### src/rtl/bus_sched_pkg.sv
// Shared types and helpers for the round-robin bus scheduler.
package bus_sched_pkg;

    typedef enum logic [1:0] {IDLE, GRANT, DELIVER} sched_state_t;

    localparam int unsigned ID_W      = 8;
    localparam logic [ID_W-1:0] BCAST_ID = 8'hFF;
    localparam int unsigned MAX_DRVRS = 256;

    // Push vector for a packet addressed to id from src among n drivers; all-zero means drop.
    function automatic logic [MAX_DRVRS-1:0] dest_mask(input logic [ID_W-1:0] id,
                                                       input logic [ID_W-1:0] src,
                                                       input int unsigned     n,
                                                       input logic [ID_W-1:0] bc = BCAST_ID);
        logic [MAX_DRVRS-1:0] m;
        m = '0;
        if (id == bc) begin
            for (int unsigned i = 0; i < MAX_DRVRS; i++) begin
                if (i < n) m[i] = 1'b1;
            end
            m[src] = 1'b0;
        end else if (({24'b0, id} < n) && (id != src)) begin
            m[id] = 1'b1;
        end
        return m;
    endfunction

endpackage

### src/rtl/bus_rr_scheduler_rr_pick.sv
// Combinational round-robin pick: first set request at or after ptr+1, wrapping.
module rr_pick #(
    parameter int unsigned N = 8,
    localparam int unsigned IW = (N > 1) ? $clog2(N) : 1
) (
    input  logic [N-1:0]  req,
    input  logic [IW-1:0] ptr,
    output logic [IW-1:0] gnt_idx,
    output logic          any
);

    logic [2*N-1:0] dbl_req;
    logic [2*N-1:0] masked;
    int unsigned    pick;
    logic           found;

    // Upper copy of req supplies the wrapped-around candidates.
    always_comb begin
        dbl_req = {req, req};
        masked  = '0;
        for (int unsigned i = 0; i < 2 * N; i++) begin
            masked[i] = dbl_req[i] && (i > 32'(ptr));
        end
        pick  = 0;
        found = 1'b0;
        for (int unsigned i = 0; i < 2 * N; i++) begin
            if (masked[i] && !found) begin
                pick  = i;
                found = 1'b1;
            end
        end
        gnt_idx = (pick >= N) ? IW'(pick - N) : IW'(pick);
        any     = |req;
    end

endmodule

### src/rtl/bus_rr_scheduler.sv
// Round-robin bus scheduler: grants one driver FIFO, pops its head and pushes it to the
// addressed driver(s), dropping and counting badly addressed packets.
module bus_rr_scheduler
    import bus_sched_pkg::*;
#(
    parameter int unsigned pckg_sz = 16,
    parameter int unsigned drvrs   = 8,
    parameter logic [7:0]  bcast   = 8'hFF
) (
    input  logic                     clk,
    input  logic                     reset,
    input  logic [drvrs-1:0]         pndng,
    input  logic [drvrs*pckg_sz-1:0] D_pop,
    output logic [drvrs-1:0]         pop,
    output logic [drvrs-1:0]         push,
    output logic [pckg_sz-1:0]       D_push,
    output logic                     busy,
    output logic [15:0]              drop_cnt
);

    localparam int unsigned IW = $clog2(drvrs);

    sched_state_t         state_q;
    logic [IW-1:0]        rr_ptr_q;
    logic [IW-1:0]        grant_q;
    logic [pckg_sz-1:0]   data_q;
    logic [IW-1:0]        pick_idx;
    logic                 pick_any;
    logic [ID_W-1:0]      dest_id;
    logic [MAX_DRVRS-1:0] mask_full;
    logic [drvrs-1:0]     dest;

    rr_pick #(
        .N(drvrs)
    ) u_pick (
        .req    (pndng),
        .ptr    (rr_ptr_q),
        .gnt_idx(pick_idx),
        .any    (pick_any)
    );

    always_comb begin
        dest_id   = data_q[pckg_sz-1 -: ID_W];
        mask_full = dest_mask(dest_id, ID_W'(grant_q), drvrs, bcast);
        dest      = mask_full[drvrs-1:0];
    end

    // pop must follow pndng within the GRANT cycle so a withdrawn request never pops.
    always_comb begin
        pop = '0;
        if (state_q == GRANT && pndng[grant_q]) pop[grant_q] = 1'b1;
        push   = (state_q == DELIVER) ? dest : '0;
        D_push = data_q;
        busy   = (state_q != IDLE);
    end

    always_ff @(posedge clk) begin
        if (!reset) begin
            state_q  <= IDLE;
            rr_ptr_q <= IW'(drvrs - 1);
            grant_q  <= '0;
            data_q   <= '0;
            drop_cnt <= '0;
        end else begin
            unique case (state_q)
                IDLE: begin
                    if (pick_any) begin
                        grant_q <= pick_idx;
                        state_q <= GRANT;
                    end
                end
                GRANT: begin
                    if (pndng[grant_q]) begin
                        data_q  <= D_pop[32'(grant_q) * pckg_sz +: pckg_sz];
                        state_q <= DELIVER;
                    end else begin
                        state_q <= IDLE;
                    end
                end
                DELIVER: begin
                    if (dest == '0 && drop_cnt != 16'hFFFF) drop_cnt <= drop_cnt + 16'd1;
                    rr_ptr_q <= grant_q;
                    state_q  <= IDLE;
                end
                default: state_q <= IDLE;
            endcase
        end
    end

endmodule

### config.mk
export PLATFORM = asap7
export DESIGN_NAME = bus_rr_scheduler
export DESIGN_NICKNAME = d
export VERILOG_FILES = /design/src/rtl/bus_sched_pkg.sv /design/src/rtl/bus_rr_scheduler_rr_pick.sv /design/src/rtl/bus_rr_scheduler.sv
export SDC_FILE = /design/constraint.sdc
export NUM_CORES = 1
export LEC_CHECK = 0
export ABC_AREA = 1
export BUFFER_PORTS_ARGS = -buffer_cell BUFx2_ASAP7_75t_R
export CORE_ASPECT_RATIO = 1.75
export CORE_UTILIZATION = 46
export CORNER = WC
export CTS_CLUSTER_SIZE = 8
export DETAILED_ROUTE_END_ITERATION = 6
export GPL_TIMING_DRIVEN = 0
export HOLD_SLACK_MARGIN = 15.0
export PLACE_DENSITY = 0.91
export RECOVER_POWER = 50
export SLEW_MARGIN = 0
export SYNTH_ARGS = -nofsm -noshare
export SYNTH_HDL_FRONTEND = slang
export SYNTH_SLANG_ARGS = --single-unit
export TNS_END_PERCENT = 100
### constraint.sdc
# times in ps, capacitances in fF
create_clock -name clk -period 495 [get_ports clk]
set_clock_uncertainty 15 [all_clocks]
set_input_delay 99 -clock clk [delete_from_list [all_inputs] [get_ports clk]]
set_output_delay 99 -clock clk [all_outputs]
set_load 1 [all_outputs]
==> key figures, run 1 <==
Outcome
  – Status: finished with violations
  – Violated checks: negative setup slack

Logic synthesis
  – Synth top area share: 20.4%
  – Simple-Gate Fraction of Synth Area: 29.5%
  – YS warnings: 1
  – Post-synthesis cell type with the largest combined area: DFFHQNx1
  – Adder-cell share of the synthesized area: 0%
  – Post-synthesis compound-gate area fraction: 34.8%
  – Syn nets: 610
  – Mapped Cells: 472
  – Library cells used by synthesis: 36
  – Cell Area, Synth: 57.1 µm²
  – Post-synthesis sequential area ratio: 20.4%
  – Synth top area cells: DFFHQNx1 (20%), AO22x1 (13%), AOI21x1 (8.2%)
  – Post-synthesis xor/xnor area fraction: 4.78%
  – Syn avg cell area: 0.121 µm²
  – FF+latch count, synth: 40
  – Largest family of logic cells by synthesized area: compound AO/OA/AOI/OAI gates

Global route
  – First-pass GRT wire length: 2.72 mm
  – M2 usage: 19.2%
  – Vias in the first global route: 5612
  – M3 Usage GRT: 27.8%
  – GRT Resource Usage Total: 12.3%
  – GRT Residual Overflow: 0
  – Largest net degree at the start of global routing: 13
  – Gr busiest metal: M3
  – Routing usage on M4: 7.12%

Worst setup path
  – CP Data Required Time: 381 ps
  – Crit-path max cell delay: 87 ps
  – Worst path most repeated cell: BUFx6f
  – CP bufs+invs: 4
  – Crit path kind: register to output pin
  – Reg2reg start: grant_q[2]
  – CP startpoint: grant_q[1]
  – Critical path peak fanout: 6
  – Slowest-stage cell, CP: DFFHQNx1
  – Family with the most delay on the worst path: buffers and inverters
  – Setup crit start kind: register
  – CP endpoint kind: output pin
  – Worst path arrival time: 517 ps
  – Worst-path cell chain: BUFx6f -> BUFx12f -> AND3x4 -> AO22x2 -> AO221x1 -> OAI21x1 -> BUFx6f -> NOR2x1 -> BUFx3

STA
  – Final setup vio count: 44
  – Relative slew slack: 53.5%
  – Fmax: 1.58 GHz
  – Final worst path period share: 128%
  – Setup ws final: -136 ps
  – Tightest Pin Transition: 149 ps
  – Final hold vios: 0
  – Fin. max-slew vios: 0
  – Fin crit period: 631 ps
  – RSZ-0062 raised after global routing: true

Layout
  – Register area: 11.7 µm²
  – Share of layout cells above drive strength 1: 47.9%
  – Layout fillers: 556
  – Multi-input gate area: 40.9 µm²
  – P&R area growth vs syn: 41.4%
  – Final core occ: 66.1%
  – Diodes inserted: 0
  – Total Nets Final: 840

Pwr
  – Pleak: 1.07 µW
  – Cell Pwr Density: 3960 nW/µm²
  – VDD IR max: 0.00153 V

Clocking
  – CTS tree: done
  – Clk root buf: BUFx4
  – CTS sink count: 40
  – Clk slew on worst S/H paths: 40 ps
  – Buffer depth of the longest clock path: 2
  – Hold_buf cts: 0
  – Worst-skew pair later-pin latency: 84 ps
  – H-tree depth reported by CTS: 2
  – TritonCTS buffer count: 5

Floorplanning
  – Starting density of the core: 46.8%
  – Row Count: 54
  – Die W: 10.4 µm
  – Core area: 122 µm²
  – Die H: 16.7 µm
  – Num ports: 187
  – Die Area: 174 µm²

Hold path
  – Hold Startpoint: reset
  – Worst hold path type: input port to register

Placement
  – PortBufs: 185
  – Gpl congestion: 0.621
  – HPWL Detailed: 1.47 mm
  – Pre-CTS WS: -111 ps

Job
  – Max_cap viols: 0

Routing
  – Via density: 6.68
  – Routed WL: 1.77 mm
  – Drt first pass iters: 4
  – Post-DRT Antenna Nets: 0
  – WL per Instance: 2.19 µm
  – Initial DRC Count: 94
  – Detailed-route via count: 5417
  – Drt drc: 0
## flip-flops by register name (all words and copies together) (netlist names)
register  cells
state_q       2
D_push       16
drop_cnt     16
rr_ptr_q      3
grant_q       3
## per-layer routing
| metal | wire length [µm] | vias up |
|---|---|---|
| M7 | 0 | - |
| M6 | 0 | 0 |
| M5 | 108 | 0 |
| M4 | 252 | 92 |
| M3 | 946 | 445 |
| M2 | 465 | 2779 |
| M1 | - | 2101 |
## cell type report
cell class              instances  share of cell area, %
plain buffers                  28                   3.81
clock buffers                   7                  0.976
clock inverters                 1                 0.0904
inverters                      70                   4.05
multi-input cells             334                   50.7
flip-flops and latches         40                   14.5
well taps                     108                   3.90
repair buffers                223                   22.0
## Yosys cell counts
cell type,instances
OR3x1,2
AO22x1,58
NAND2x2,3
NAND3x2,2
AO221x1,2
OR4x1,16
AND3x2,1
NAND3x1,22
BUFx6f,5
OR5x1,1
BUFx3,5
BUFx4,1
AND3x1,12
NAND2x1,29
AOI22x1,5
NOR3x1,8
OAI21x1,36
NOR2x1,33
OA211x2,3
NOR3x2,1
AND4x1,1
OR4x2,2
OA21x2,5
AO21x1,16
INVx2,15
DFFHQNx1,40
NOR2x2,4
XNOR2x2,2
AND5x1,2
AOI21x1,40
AND2x2,12
XOR2x2,15
INVx1,55
BUFx2,16
AO32x1,1
BUFx12f,1
## per-stage QoR
step           instances  setup TNS (ps)  power (µW)  hold slack, ps  area (µm²)
4_1_cts              799           -3303         307            37.6        78.5
5_1_grt              811           -4750         328            37.3        80.7
6_report             811           -4173         319            39.1        80.7
2_1_floorplan        472            -592         208            60.5        57.3
3_5_place_dp         765           -2303         246            63.3        73.9
3_3_place_gp         765           -1981         244            62.9        73.9
## power by group
group          total (µW)  internal [µW]  switching [µW]
clock network        48.9           23.1            25.8
logic                 177           86.7            89.1
registers            93.5           87.1            6.33
## cells in the final DEF, fill, tap and decap left out, drive strengths merged
master / synthesis / routed
AO32: 1 / 1
AO21: 16 / 16
OAI21: 36 / 36
AOI21: 40 / 40
XOR2: 15 / 15
AND5: 2 / 2
AND3: 13 / 13
AND4: 1 / 1
OR4: 18 / 18
AOI22: 5 / 5
OA211: 3 / 3
INV: 70 / 71
OR5: 1 / 1
NAND2: 32 / 32
OA21: 5 / 5
OR3: 2 / 2
DFFHQN: 40 / 40
NAND3: 24 / 24
AO221: 2 / 2
XNOR2: 2 / 2
NOR2: 37 / 37
AO22: 58 / 58
BUF: 28 / 258
NOR3: 9 / 9
AND2: 12 / 12
## path summary, 6_finish.rpt
check,end,slack (ps),cells after the start
hold reg to reg,D_push[5],64,1
setup / recovery,pop[1],-136,9
hold / removal,D_push[0],39,3
setup reg to reg,drop_cnt[9],-96,17
## worst register-to-register path, stage by stage, from the launching register on
cell,delay (ps)
DFFHQNx1,88
BUFx6f,39
BUFx6f,29
BUFx12f,27
NAND3x2,22
BUFx6f,33
OAI21x1,15
AOI21x1,28
NAND2x1,29
OAI21x1,30
BUFx3,36
NOR2x2,16
NAND2x2,22
NOR2x2,25
NAND2x2,36
BUFx6f,41
OAI21x1,17
AOI21x1,19
## what timing repair did
| item | CTS | global route |
|---|---|---|
| gates cloned | 2 | 0 |
| endpoints found under the setup margin | 42 | 43 |
| pin swaps | 24 | 34 |
| resized for setup | 44 | 26 |
| endpoints found under the hold margin | 0 | 0 |
| setup buffers | 24 | 12 |
## logic make-up (layout without fill, tap and decap cells)
kind of cell | count (synthesis) | in the layout
AOI/OAI and AO/OA | 166 | 166
and+or+nand+nor | 151 | 151
buffers and inverters | 98 | 329
DFF | 40 | 40
xor gates and xnor gates | 17 | 17
Note: power is estimated with default switching activity, not from simulation.
==> run 2, diff against run 1 <==
CORE_UTILIZATION = 40   (was 46)
PLACE_DENSITY = 0.82   (was 0.91)
==> key figures, run 2 (same netlist as run 1, synthesis figures left out) <==
Worst setup path
  – Crit path depth: 9 (unchanged)
  – Reg2reg start: grant_q[1] (was grant_q[2])
  – Critical path peak fanout: 6 (unchanged)
  – Crit path kind: register to output pin (unchanged)
  – FF-to-FF path depth: 16 (was 17)
  – Worst path most repeated cell: BUFx6f (unchanged)
  – CP startpoint: grant_q[1] (unchanged)
  – CP Data Required Time: 381 ps (about the same)
  – CP endpoint kind: output pin (unchanged)
  – Family with the most delay on the worst path: buffers and inverters (unchanged)
  – Crit-path max cell delay: 87 ps (about the same)
  – Worst path arrival time: 510 ps (was 517 ps)
  – CP bufs+invs: 4 (unchanged)
  – Worst-path cell chain: BUFx6f -> BUFx12f -> AND3x4 -> AO22x1 -> AO221x1 -> OAI21x1 -> BUFx6f -> NOR2x2 -> BUFx3 (was BUFx6f -> BUFx12f -> AND3x4 -> AO22x2 -> AO221x1 -> OAI21x1 -> BUFx6f -> NOR2x1 -> BUFx3)
  – Slowest-stage cell, CP: DFFHQNx1 (unchanged)
  – Setup crit start kind: register (unchanged)

STA
  – Relative slew slack: 53.2% (was 53.5%)
  – Tightest Pin Transition: 150 ps (was 149 ps)
  – Final hold vios: 0 (unchanged)
  – Fmax: 1.60 GHz (was 1.58 GHz)
  – Fin crit period: 624 ps (was 631 ps)
  – Final worst path period share: 126% (was 128%)
  – Final setup vio count: 42 (was 44)
  – Setup ws final: -129 ps (was -136 ps)
  – Fin. max-slew vios: 0 (unchanged)
  – RSZ-0062 raised after global routing: true (unchanged)
  – Setup TNS: -3280 ps (was -4173 ps)
  – Hold Slack: 41.2 ps (was 39.1 ps)

Hold path
  – Hold Startpoint: reset (unchanged)
  – Worst hold path type: input port to register (unchanged)
  – Hold depth: 3 (unchanged)

Routing
  – Detailed-route via count: 5313 (was 5417)
  – M4 routed WL: 228 µm (was 252 µm)
  – Via density: 6.50 (was 6.68)
  – Routed WL: 1.74 mm (was 1.77 mm)
  – Wire length on M2: 477 µm (was 465 µm)
  – WL per Instance: 2.13 µm (was 2.19 µm)
  – Post-DRT Antenna Nets: 0 (unchanged)
  – M3 WL: 975 µm (was 946 µm)
  – Initial DRC Count: 88 (was 94)
  – Drt first pass iters: 4 (unchanged)
  – Drt drc: 0 (unchanged)

Placement
  – HPWL Detailed: 1.49 mm (was 1.47 mm)
  – Dpl cells: 773 (was 765)
  – Placed cell areas: 74.2 µm² (was 73.9 µm²)
  – PortBufs: 185 (unchanged)
  – Gpl congestion: 0.618 (was 0.621)

Clocking
  – Clk slew on worst S/H paths: 37 ps (was 40 ps)
  – TritonCTS buffer count: 5 (unchanged)
  – Buffer depth of the longest clock path: 2 (unchanged)
  – CTS tree: done (unchanged)
  – Clk root buf: BUFx4 (unchanged)
  – Worst-skew pair later-pin latency: 83 ps (was 84 ps)
  – CTS sink count: 40 (unchanged)
  – H-tree depth reported by CTS: 2 (unchanged)

Layout
  – Most common cell after layout, fill and taps aside: BUFx2 (unchanged)
  – Multi-input gate area: 40.4 µm² (was 40.9 µm²)
  – Layout fillers: 696 (was 556)
  – Register area: 11.7 µm² (unchanged)
  – Commonest non-fill, non-tap cells in the layout: BUFx2 (199), INVx1 (58), AO22x1 (58) (was BUFx2 (199), INVx1 (58), AO22x1 (56))
  – Non-Filler Instances: 817 (was 811)
  – Diodes inserted: 0 (unchanged)
  – Fin area: 79.9 µm² (was 80.7 µm²)
  – Share of layout cells above drive strength 1: 47.4% (was 47.9%)
  – P&R area growth vs syn: 40.0% (was 41.4%)
  – Total Nets Final: 838 (was 840)

Floorplanning
  – Row Count: 58 (was 54)
  – Die W: 11.0 µm (was 10.4 µm)
  – Starting density of the core: 40.7% (was 46.8%)
  – Num ports: 187 (unchanged)
  – Die Area: 196 µm² (was 174 µm²)
  – Die H: 17.8 µm (was 16.7 µm)
  – Core area: 140 µm² (was 122 µm²)

Pwr
  – Cell Pwr Density: 3870 nW/µm² (was 3960 nW/µm²)
  – Pleak: 1.06 µW (was 1.07 µW)
  – Total Power: 309 µW (was 319 µW)
  – VDD IR max: 0.00139 V (was 0.00153 V)

Global route
  – Vias in the first global route: 5430 (was 5612)
  – First-pass GRT wire length: 2.76 mm (was 2.72 mm)
  – GRT Resource Usage Total: 11.0% (was 12.3%)
  – Largest net degree at the start of global routing: 13 (unchanged)
  – GRT Residual Overflow: 0 (unchanged)

Outcome
  – Status: finished with violations (unchanged)
  – Violated checks: negative setup slack (unchanged)

Job
  – Max_cap viols: 0 (unchanged)
==> run 2: cell types whose count changed in the layout (fill, tap and decap cells not counted), sizes merged <==
cell  before  now
BUF      258  256
==> run 2: metrics by stage <==
stage,setup slack (ps),util (%)
final,-129,56.9
after CTS,-131,56.3
after global placement,-114,52.8
after floorplan,-36.1,-
after global routing,-141,56.9
after detailed placement,-116,52.8
==> run 2: what timing repair did <==
action / CTS / global route
gates cloned: 2 / 0
setup buffers: 26 / 10
hold buffers: 0 / 0
pin swaps: 25 / 19
setup endpoints to repair: 42 / 42
gates resized for setup: 48 / 6
==> run 2: worst paths after layout <==
kind,slack [ps],endpoint
max,-129,pop[3]
min reg2reg,63,D_push[1]
max reg2reg,-85,drop_cnt[9]
min,41,D_push[0]
==> run 2: layout make-up <==
cell class	instances	area share [%]
multi-input combinational	334	50.6
timing repair buffer	223	21.9
sequential	40	14.6
tap	116	4.23
inverter	70	4.07
buffer	26	3.63
clock buffer	7	0.930
clock inverter	1	0.0912
==> run 2: tightest hold or removal path, cell delays in order <==
cell and delay, ps:
BUFx2 36, OAI21x1 15, AOI21x1 12
==> run 2: routing by layer <==
layer / global-route usage (%) / up-vias
M4: 6.25 / 60
M3: 26.2 / 392
M1: - / 2101
M6: 0 / 0
M7: 0 / -
M5: 2.71 / 4
M2: 17.5 / 2756
==> run 2: power breakdown <==
| group | total, µW | switching, µW | internal [µW] |
|---|---|---|---|
| clock network | 46.1 | 25.5 | 20.7 |
| logic | 169 | 85.2 | 83.1 |
| registers | 93.6 | 6.39 | 87.1 |
==> run 3, diff against run 2 <==
MAX_ROUTING_LAYER = M5   (was not set)
SYNTH_HIERARCHICAL = 1   (was not set)
SYNTH_MINIMUM_KEEP_SIZE = 0   (was not set)
==> key figures, run 3 <==
Logic synthesis
  – FF+latch count, synth: 40 (unchanged)
  – Syn avg cell area: 0.119 µm² (was 0.121 µm²)
  – Post-synthesis sequential area ratio: 19.7% (was 20.4%)
  – Adder-cell share of the synthesized area: 0% (unchanged)
  – Post-synth ARST share: 0% (unchanged)
  – Ys flop type: DFFHQNx1 (unchanged)
  – Largest family of logic cells by synthesized area: compound AO/OA/AOI/OAI gates (unchanged)
  – Simple-Gate Fraction of Synth Area: 33.1% (was 29.5%)
  – Post-synthesis compound-gate area fraction: 33.5% (was 34.8%)
  – Count leader, synth: INVx1 (was AO22x1)
  – Top cells by count, synth: INVx1 (57), AO22x1 (56), NOR2x1 (41), DFFHQNx1 (40), OA21x2 (37) (was AO22x1 (58), INVx1 (55), AOI21x1 (40), DFFHQNx1 (40), OAI21x1 (36))
  – Synth top area share: 19.7% (was 20.4%)
  – YS warnings: 33 (was 1)
  – Post-synthesis cell type with the largest combined area: DFFHQNx1 (unchanged)
  – Synth top area cells: DFFHQNx1 (20%), AO22x1 (12%), NAND3x1 (7.0%) (was DFFHQNx1 (20%), AO22x1 (13%), AOI21x1 (8.2%))
  – Cell Area, Synth: 59.2 µm² (was 57.1 µm²)
  – Library cells used by synthesis: 34 (was 36)
  – Mapped Cells: 496 (was 472)
  – Syn nets: 634 (was 610)
  – Post-synthesis xor/xnor area fraction: 3.57% (was 4.78%)

Routing
  – Via density: 6.51 (was 6.50)
  – Post-DRT Antenna Nets: 0 (unchanged)
  – Initial DRC Count: 61 (was 88)
  – WL per Instance: 2.12 µm (was 2.13 µm)
  – Drt drc: 0 (unchanged)
  – Routed WL: 1.81 mm (was 1.74 mm)
  – Drt first pass iters: 3 (was 4)
  – Detailed-route via count: 5546 (was 5313)

Worst setup path
  – Worst path arrival time: 469 ps (was 510 ps)
  – R2R Setup Slk: -70 ps (was -85 ps)
  – FF-to-FF path depth: 14 (was 16)
  – CP Data Required Time: 381 ps (about the same)
  – Reg2reg start: grant_q[0] (was grant_q[1])
  – Crit path kind: register to output pin (unchanged)
  – Setup crit start kind: register (unchanged)
  – RR Endpoint: drop_cnt[12] (was drop_cnt[9])
  – Critical path peak fanout: 6 (unchanged)
  – CP startpoint: grant_q[0] (was grant_q[1])
  – CP endpoint: pop[4] (was pop[3])
  – CP endpoint kind: output pin (unchanged)

Pwr
  – Combinational Power Share: 55.7% (was 54.8%)
  – Switching part of the total: 37.6% (was 37.9%)
  – Pint: 221 µW (was 191 µW)
  – Clock power share: 18.2% (was 14.9%)
  – Cell Pwr Density: 4140 nW/µm² (was 3870 nW/µm²)
  – NetSw: 134 µW (was 117 µW)
  – VDD IR max: 0.00145 V (was 0.00139 V)
  – Pleak: 1.22 µW (was 1.06 µW)
  – Seq pwr share: 26.1% (was 30.3%)

STA
  – RSZ-0062 raised after global routing: true (unchanged)
  – Hold Slack: 64.0 ps (was 41.2 ps)
  – Relative slew slack: 58.6% (was 53.2%)
  – Final setup vio count: 32 (was 42)
  – Fin. max-slew vios: 0 (unchanged)
  – Fin crit period: 583 ps (was 624 ps)
  – Tightest Pin Transition: 132 ps (was 150 ps)
  – Setup TNS: -2328 ps (was -3280 ps)
  – Final hold vios: 0 (unchanged)
  – Fmax: 1.72 GHz (was 1.60 GHz)
  – Setup ws final: -87.6 ps (was -129 ps)
  – Final worst path period share: 118% (was 126%)

Global route
  – Routing usage on M4: 3.69% (was 6.25%)
  – Largest net degree at the start of global routing: 19 (was 13)
  – GRT Residual Overflow: 0 (unchanged)
  – M2 usage: 19.8% (was 17.5%)
  – M3 Usage GRT: 23.4% (was 26.2%)
  – Vias in the first global route: 5623 (was 5430)
  – First-pass GRT wire length: 2.69 mm (was 2.76 mm)
  – Gr busiest metal: M3 (unchanged)
  – GRT Resource Usage Total: 13.8% (was 11.0%)

Clocking
  – Clk root buf: BUFx4 (unchanged)
  – Buffer depth of the longest clock path: 2 (unchanged)
  – H-tree depth reported by CTS: 2 (unchanged)
  – CTS tree: done (unchanged)
  – CTS sink count: 40 (unchanged)
  – TritonCTS buffer count: 5 (unchanged)
  – Clk slew on worst S/H paths: 39 ps (was 37 ps)
  – Worst-skew pair later-pin latency: 84 ps (was 83 ps)

Floorplanning
  – Starting density of the core: 40.7% (about the same)
  – Core area: 145 µm² (was 140 µm²)
  – Row Count: 59 (was 58)
  – Die Area: 202 µm² (was 196 µm²)
  – Die H: 18.1 µm (was 17.8 µm)
  – Num ports: 187 (unchanged)
  – Die W: 11.2 µm (was 11.0 µm)

Layout
  – Final core occ: 59.2% (was 56.9%)
  – Non-Filler Instances: 852 (was 817)
  – Total Nets Final: 871 (was 838)
  – Commonest non-fill, non-tap cells in the layout: BUFx2 (203), INVx1 (61), AO22x1 (56) (was BUFx2 (199), INVx1 (58), AO22x1 (58))
  – P&R area growth vs syn: 45.5% (was 40.0%)
  – Diodes inserted: 0 (unchanged)
  – Share of layout cells above drive strength 1: 53.4% (was 47.4%)
  – Register area: 11.7 µm² (unchanged)
  – Multi-input gate area: 45.0 µm² (was 40.4 µm²)
  – Most common cell after layout, fill and taps aside: BUFx2 (unchanged)
  – Layout fillers: 681 (was 696)

Hold path
  – Worst hold path type: input port to register (unchanged)

Placement
  – PortBufs: 185 (unchanged)
  – Dpl cells: 799 (was 773)
  – Pre-CTS WS: -88.9 ps (was -116 ps)
  – Gpl congestion: 0.648 (was 0.618)
  – HPWL Detailed: 1.36 mm (was 1.49 mm)

Outcome
  – Status: finished with violations (unchanged)
  – Violated checks: negative setup slack (unchanged)

Job
  – Max_cap viols: 0 (unchanged)
==> run 3: cell count changes in the layout (fill, tap and decap cells not counted), sizes merged, moves of 6 or more <==
cell	change
BUF	+6
AND2	+19
AOI21	-13
OAI21	-11
OA21	+32
NOR2	+9
==> run 3: critical path, stage by stage, from the launching register on <==
cell and delay [ps]:
DFFHQNx1 104, INVx2 43, AND3x4 48, INVx1 18, OA21x2 40, AOI21x1 32
BUFx3 45, AND2x4 32, BUFx6f 22
==> run 3: through the flow <==
step / instance area, µm² / power (µW)
after floorplan: 59.2 / 218
after global placement: 76.1 / 256
after detailed placement: 76.1 / 257
after CTS: 83.7 / 346
after global routing: 86.1 / 367
final: 86.1 / 357
==> run 3: cells by family (layout without fill, tap and decap cells) <==
kind of cell	count (synthesis)	after routing
buf+inv	97	335
compound gates	168	168
xor+xnor	13	13
flops	40	40
simple gates	178	178
==> run 3: how the worst min path moves through the flow <==
stage / cells past startpoint / slack (ps) / end / from
2_1_floorplan: 3 / 82 / drop_cnt[11] / drop_cnt[11]
3_3_place_gp: 3 / 82 / drop_cnt[11] / drop_cnt[11]
3_5_place_dp: 3 / 83 / drop_cnt[11] / drop_cnt[11]
4_1_cts: 4 / 64 / D_push[10] / D_pop[42]
6_report: 4 / 64 / D_push[10] / D_pop[42]
5_1_grt: 4 / 61 / D_push[11] / D_pop[27]
==> run 3: repair_timing <==
action / CTS / global route
hold buffers: 0 / 0
endpoints found under the setup margin: 45 / 44
gates resized for setup: 74 / 29
pin swaps: 37 / 23
gates cloned: 3 / 0
setup buffers: 38 / 6
==> run 3: layer usage <==
metal	part of all wire, %	vias to the layer above	wire length (µm)
M1	-	2166	-
M6	0	0	0
M5	7.3	0	132
M2	30	2876	536
M4	11	107	191
M3	52	397	945
M7	0	-	0
==> run 3: power groups by stage <==
stage	logic (µW)	registers [µW]	clock network (µW)
floorplan	122	96.2	0
global placement	160	96.7	0
detailed placement	160	96.8	0
CTS	189	93.2	64.4
global route	206	93.6	67.0
finish	199	93.2	64.9
==> run 3: area by class of cell <==
| class | count | share of cell area (%) |
|---|---|---|
| inverters | 72 | 4.05 |
| well taps | 118 | 4.00 |
| plain buffers | 23 | 3.01 |
| clock buffers | 7 | 1.34 |
| multi-input cells | 359 | 52.3 |
| repair buffers | 232 | 21.7 |
| flip-flops and latches | 40 | 13.5 |
| clock inverters | 1 | 0.0847 |
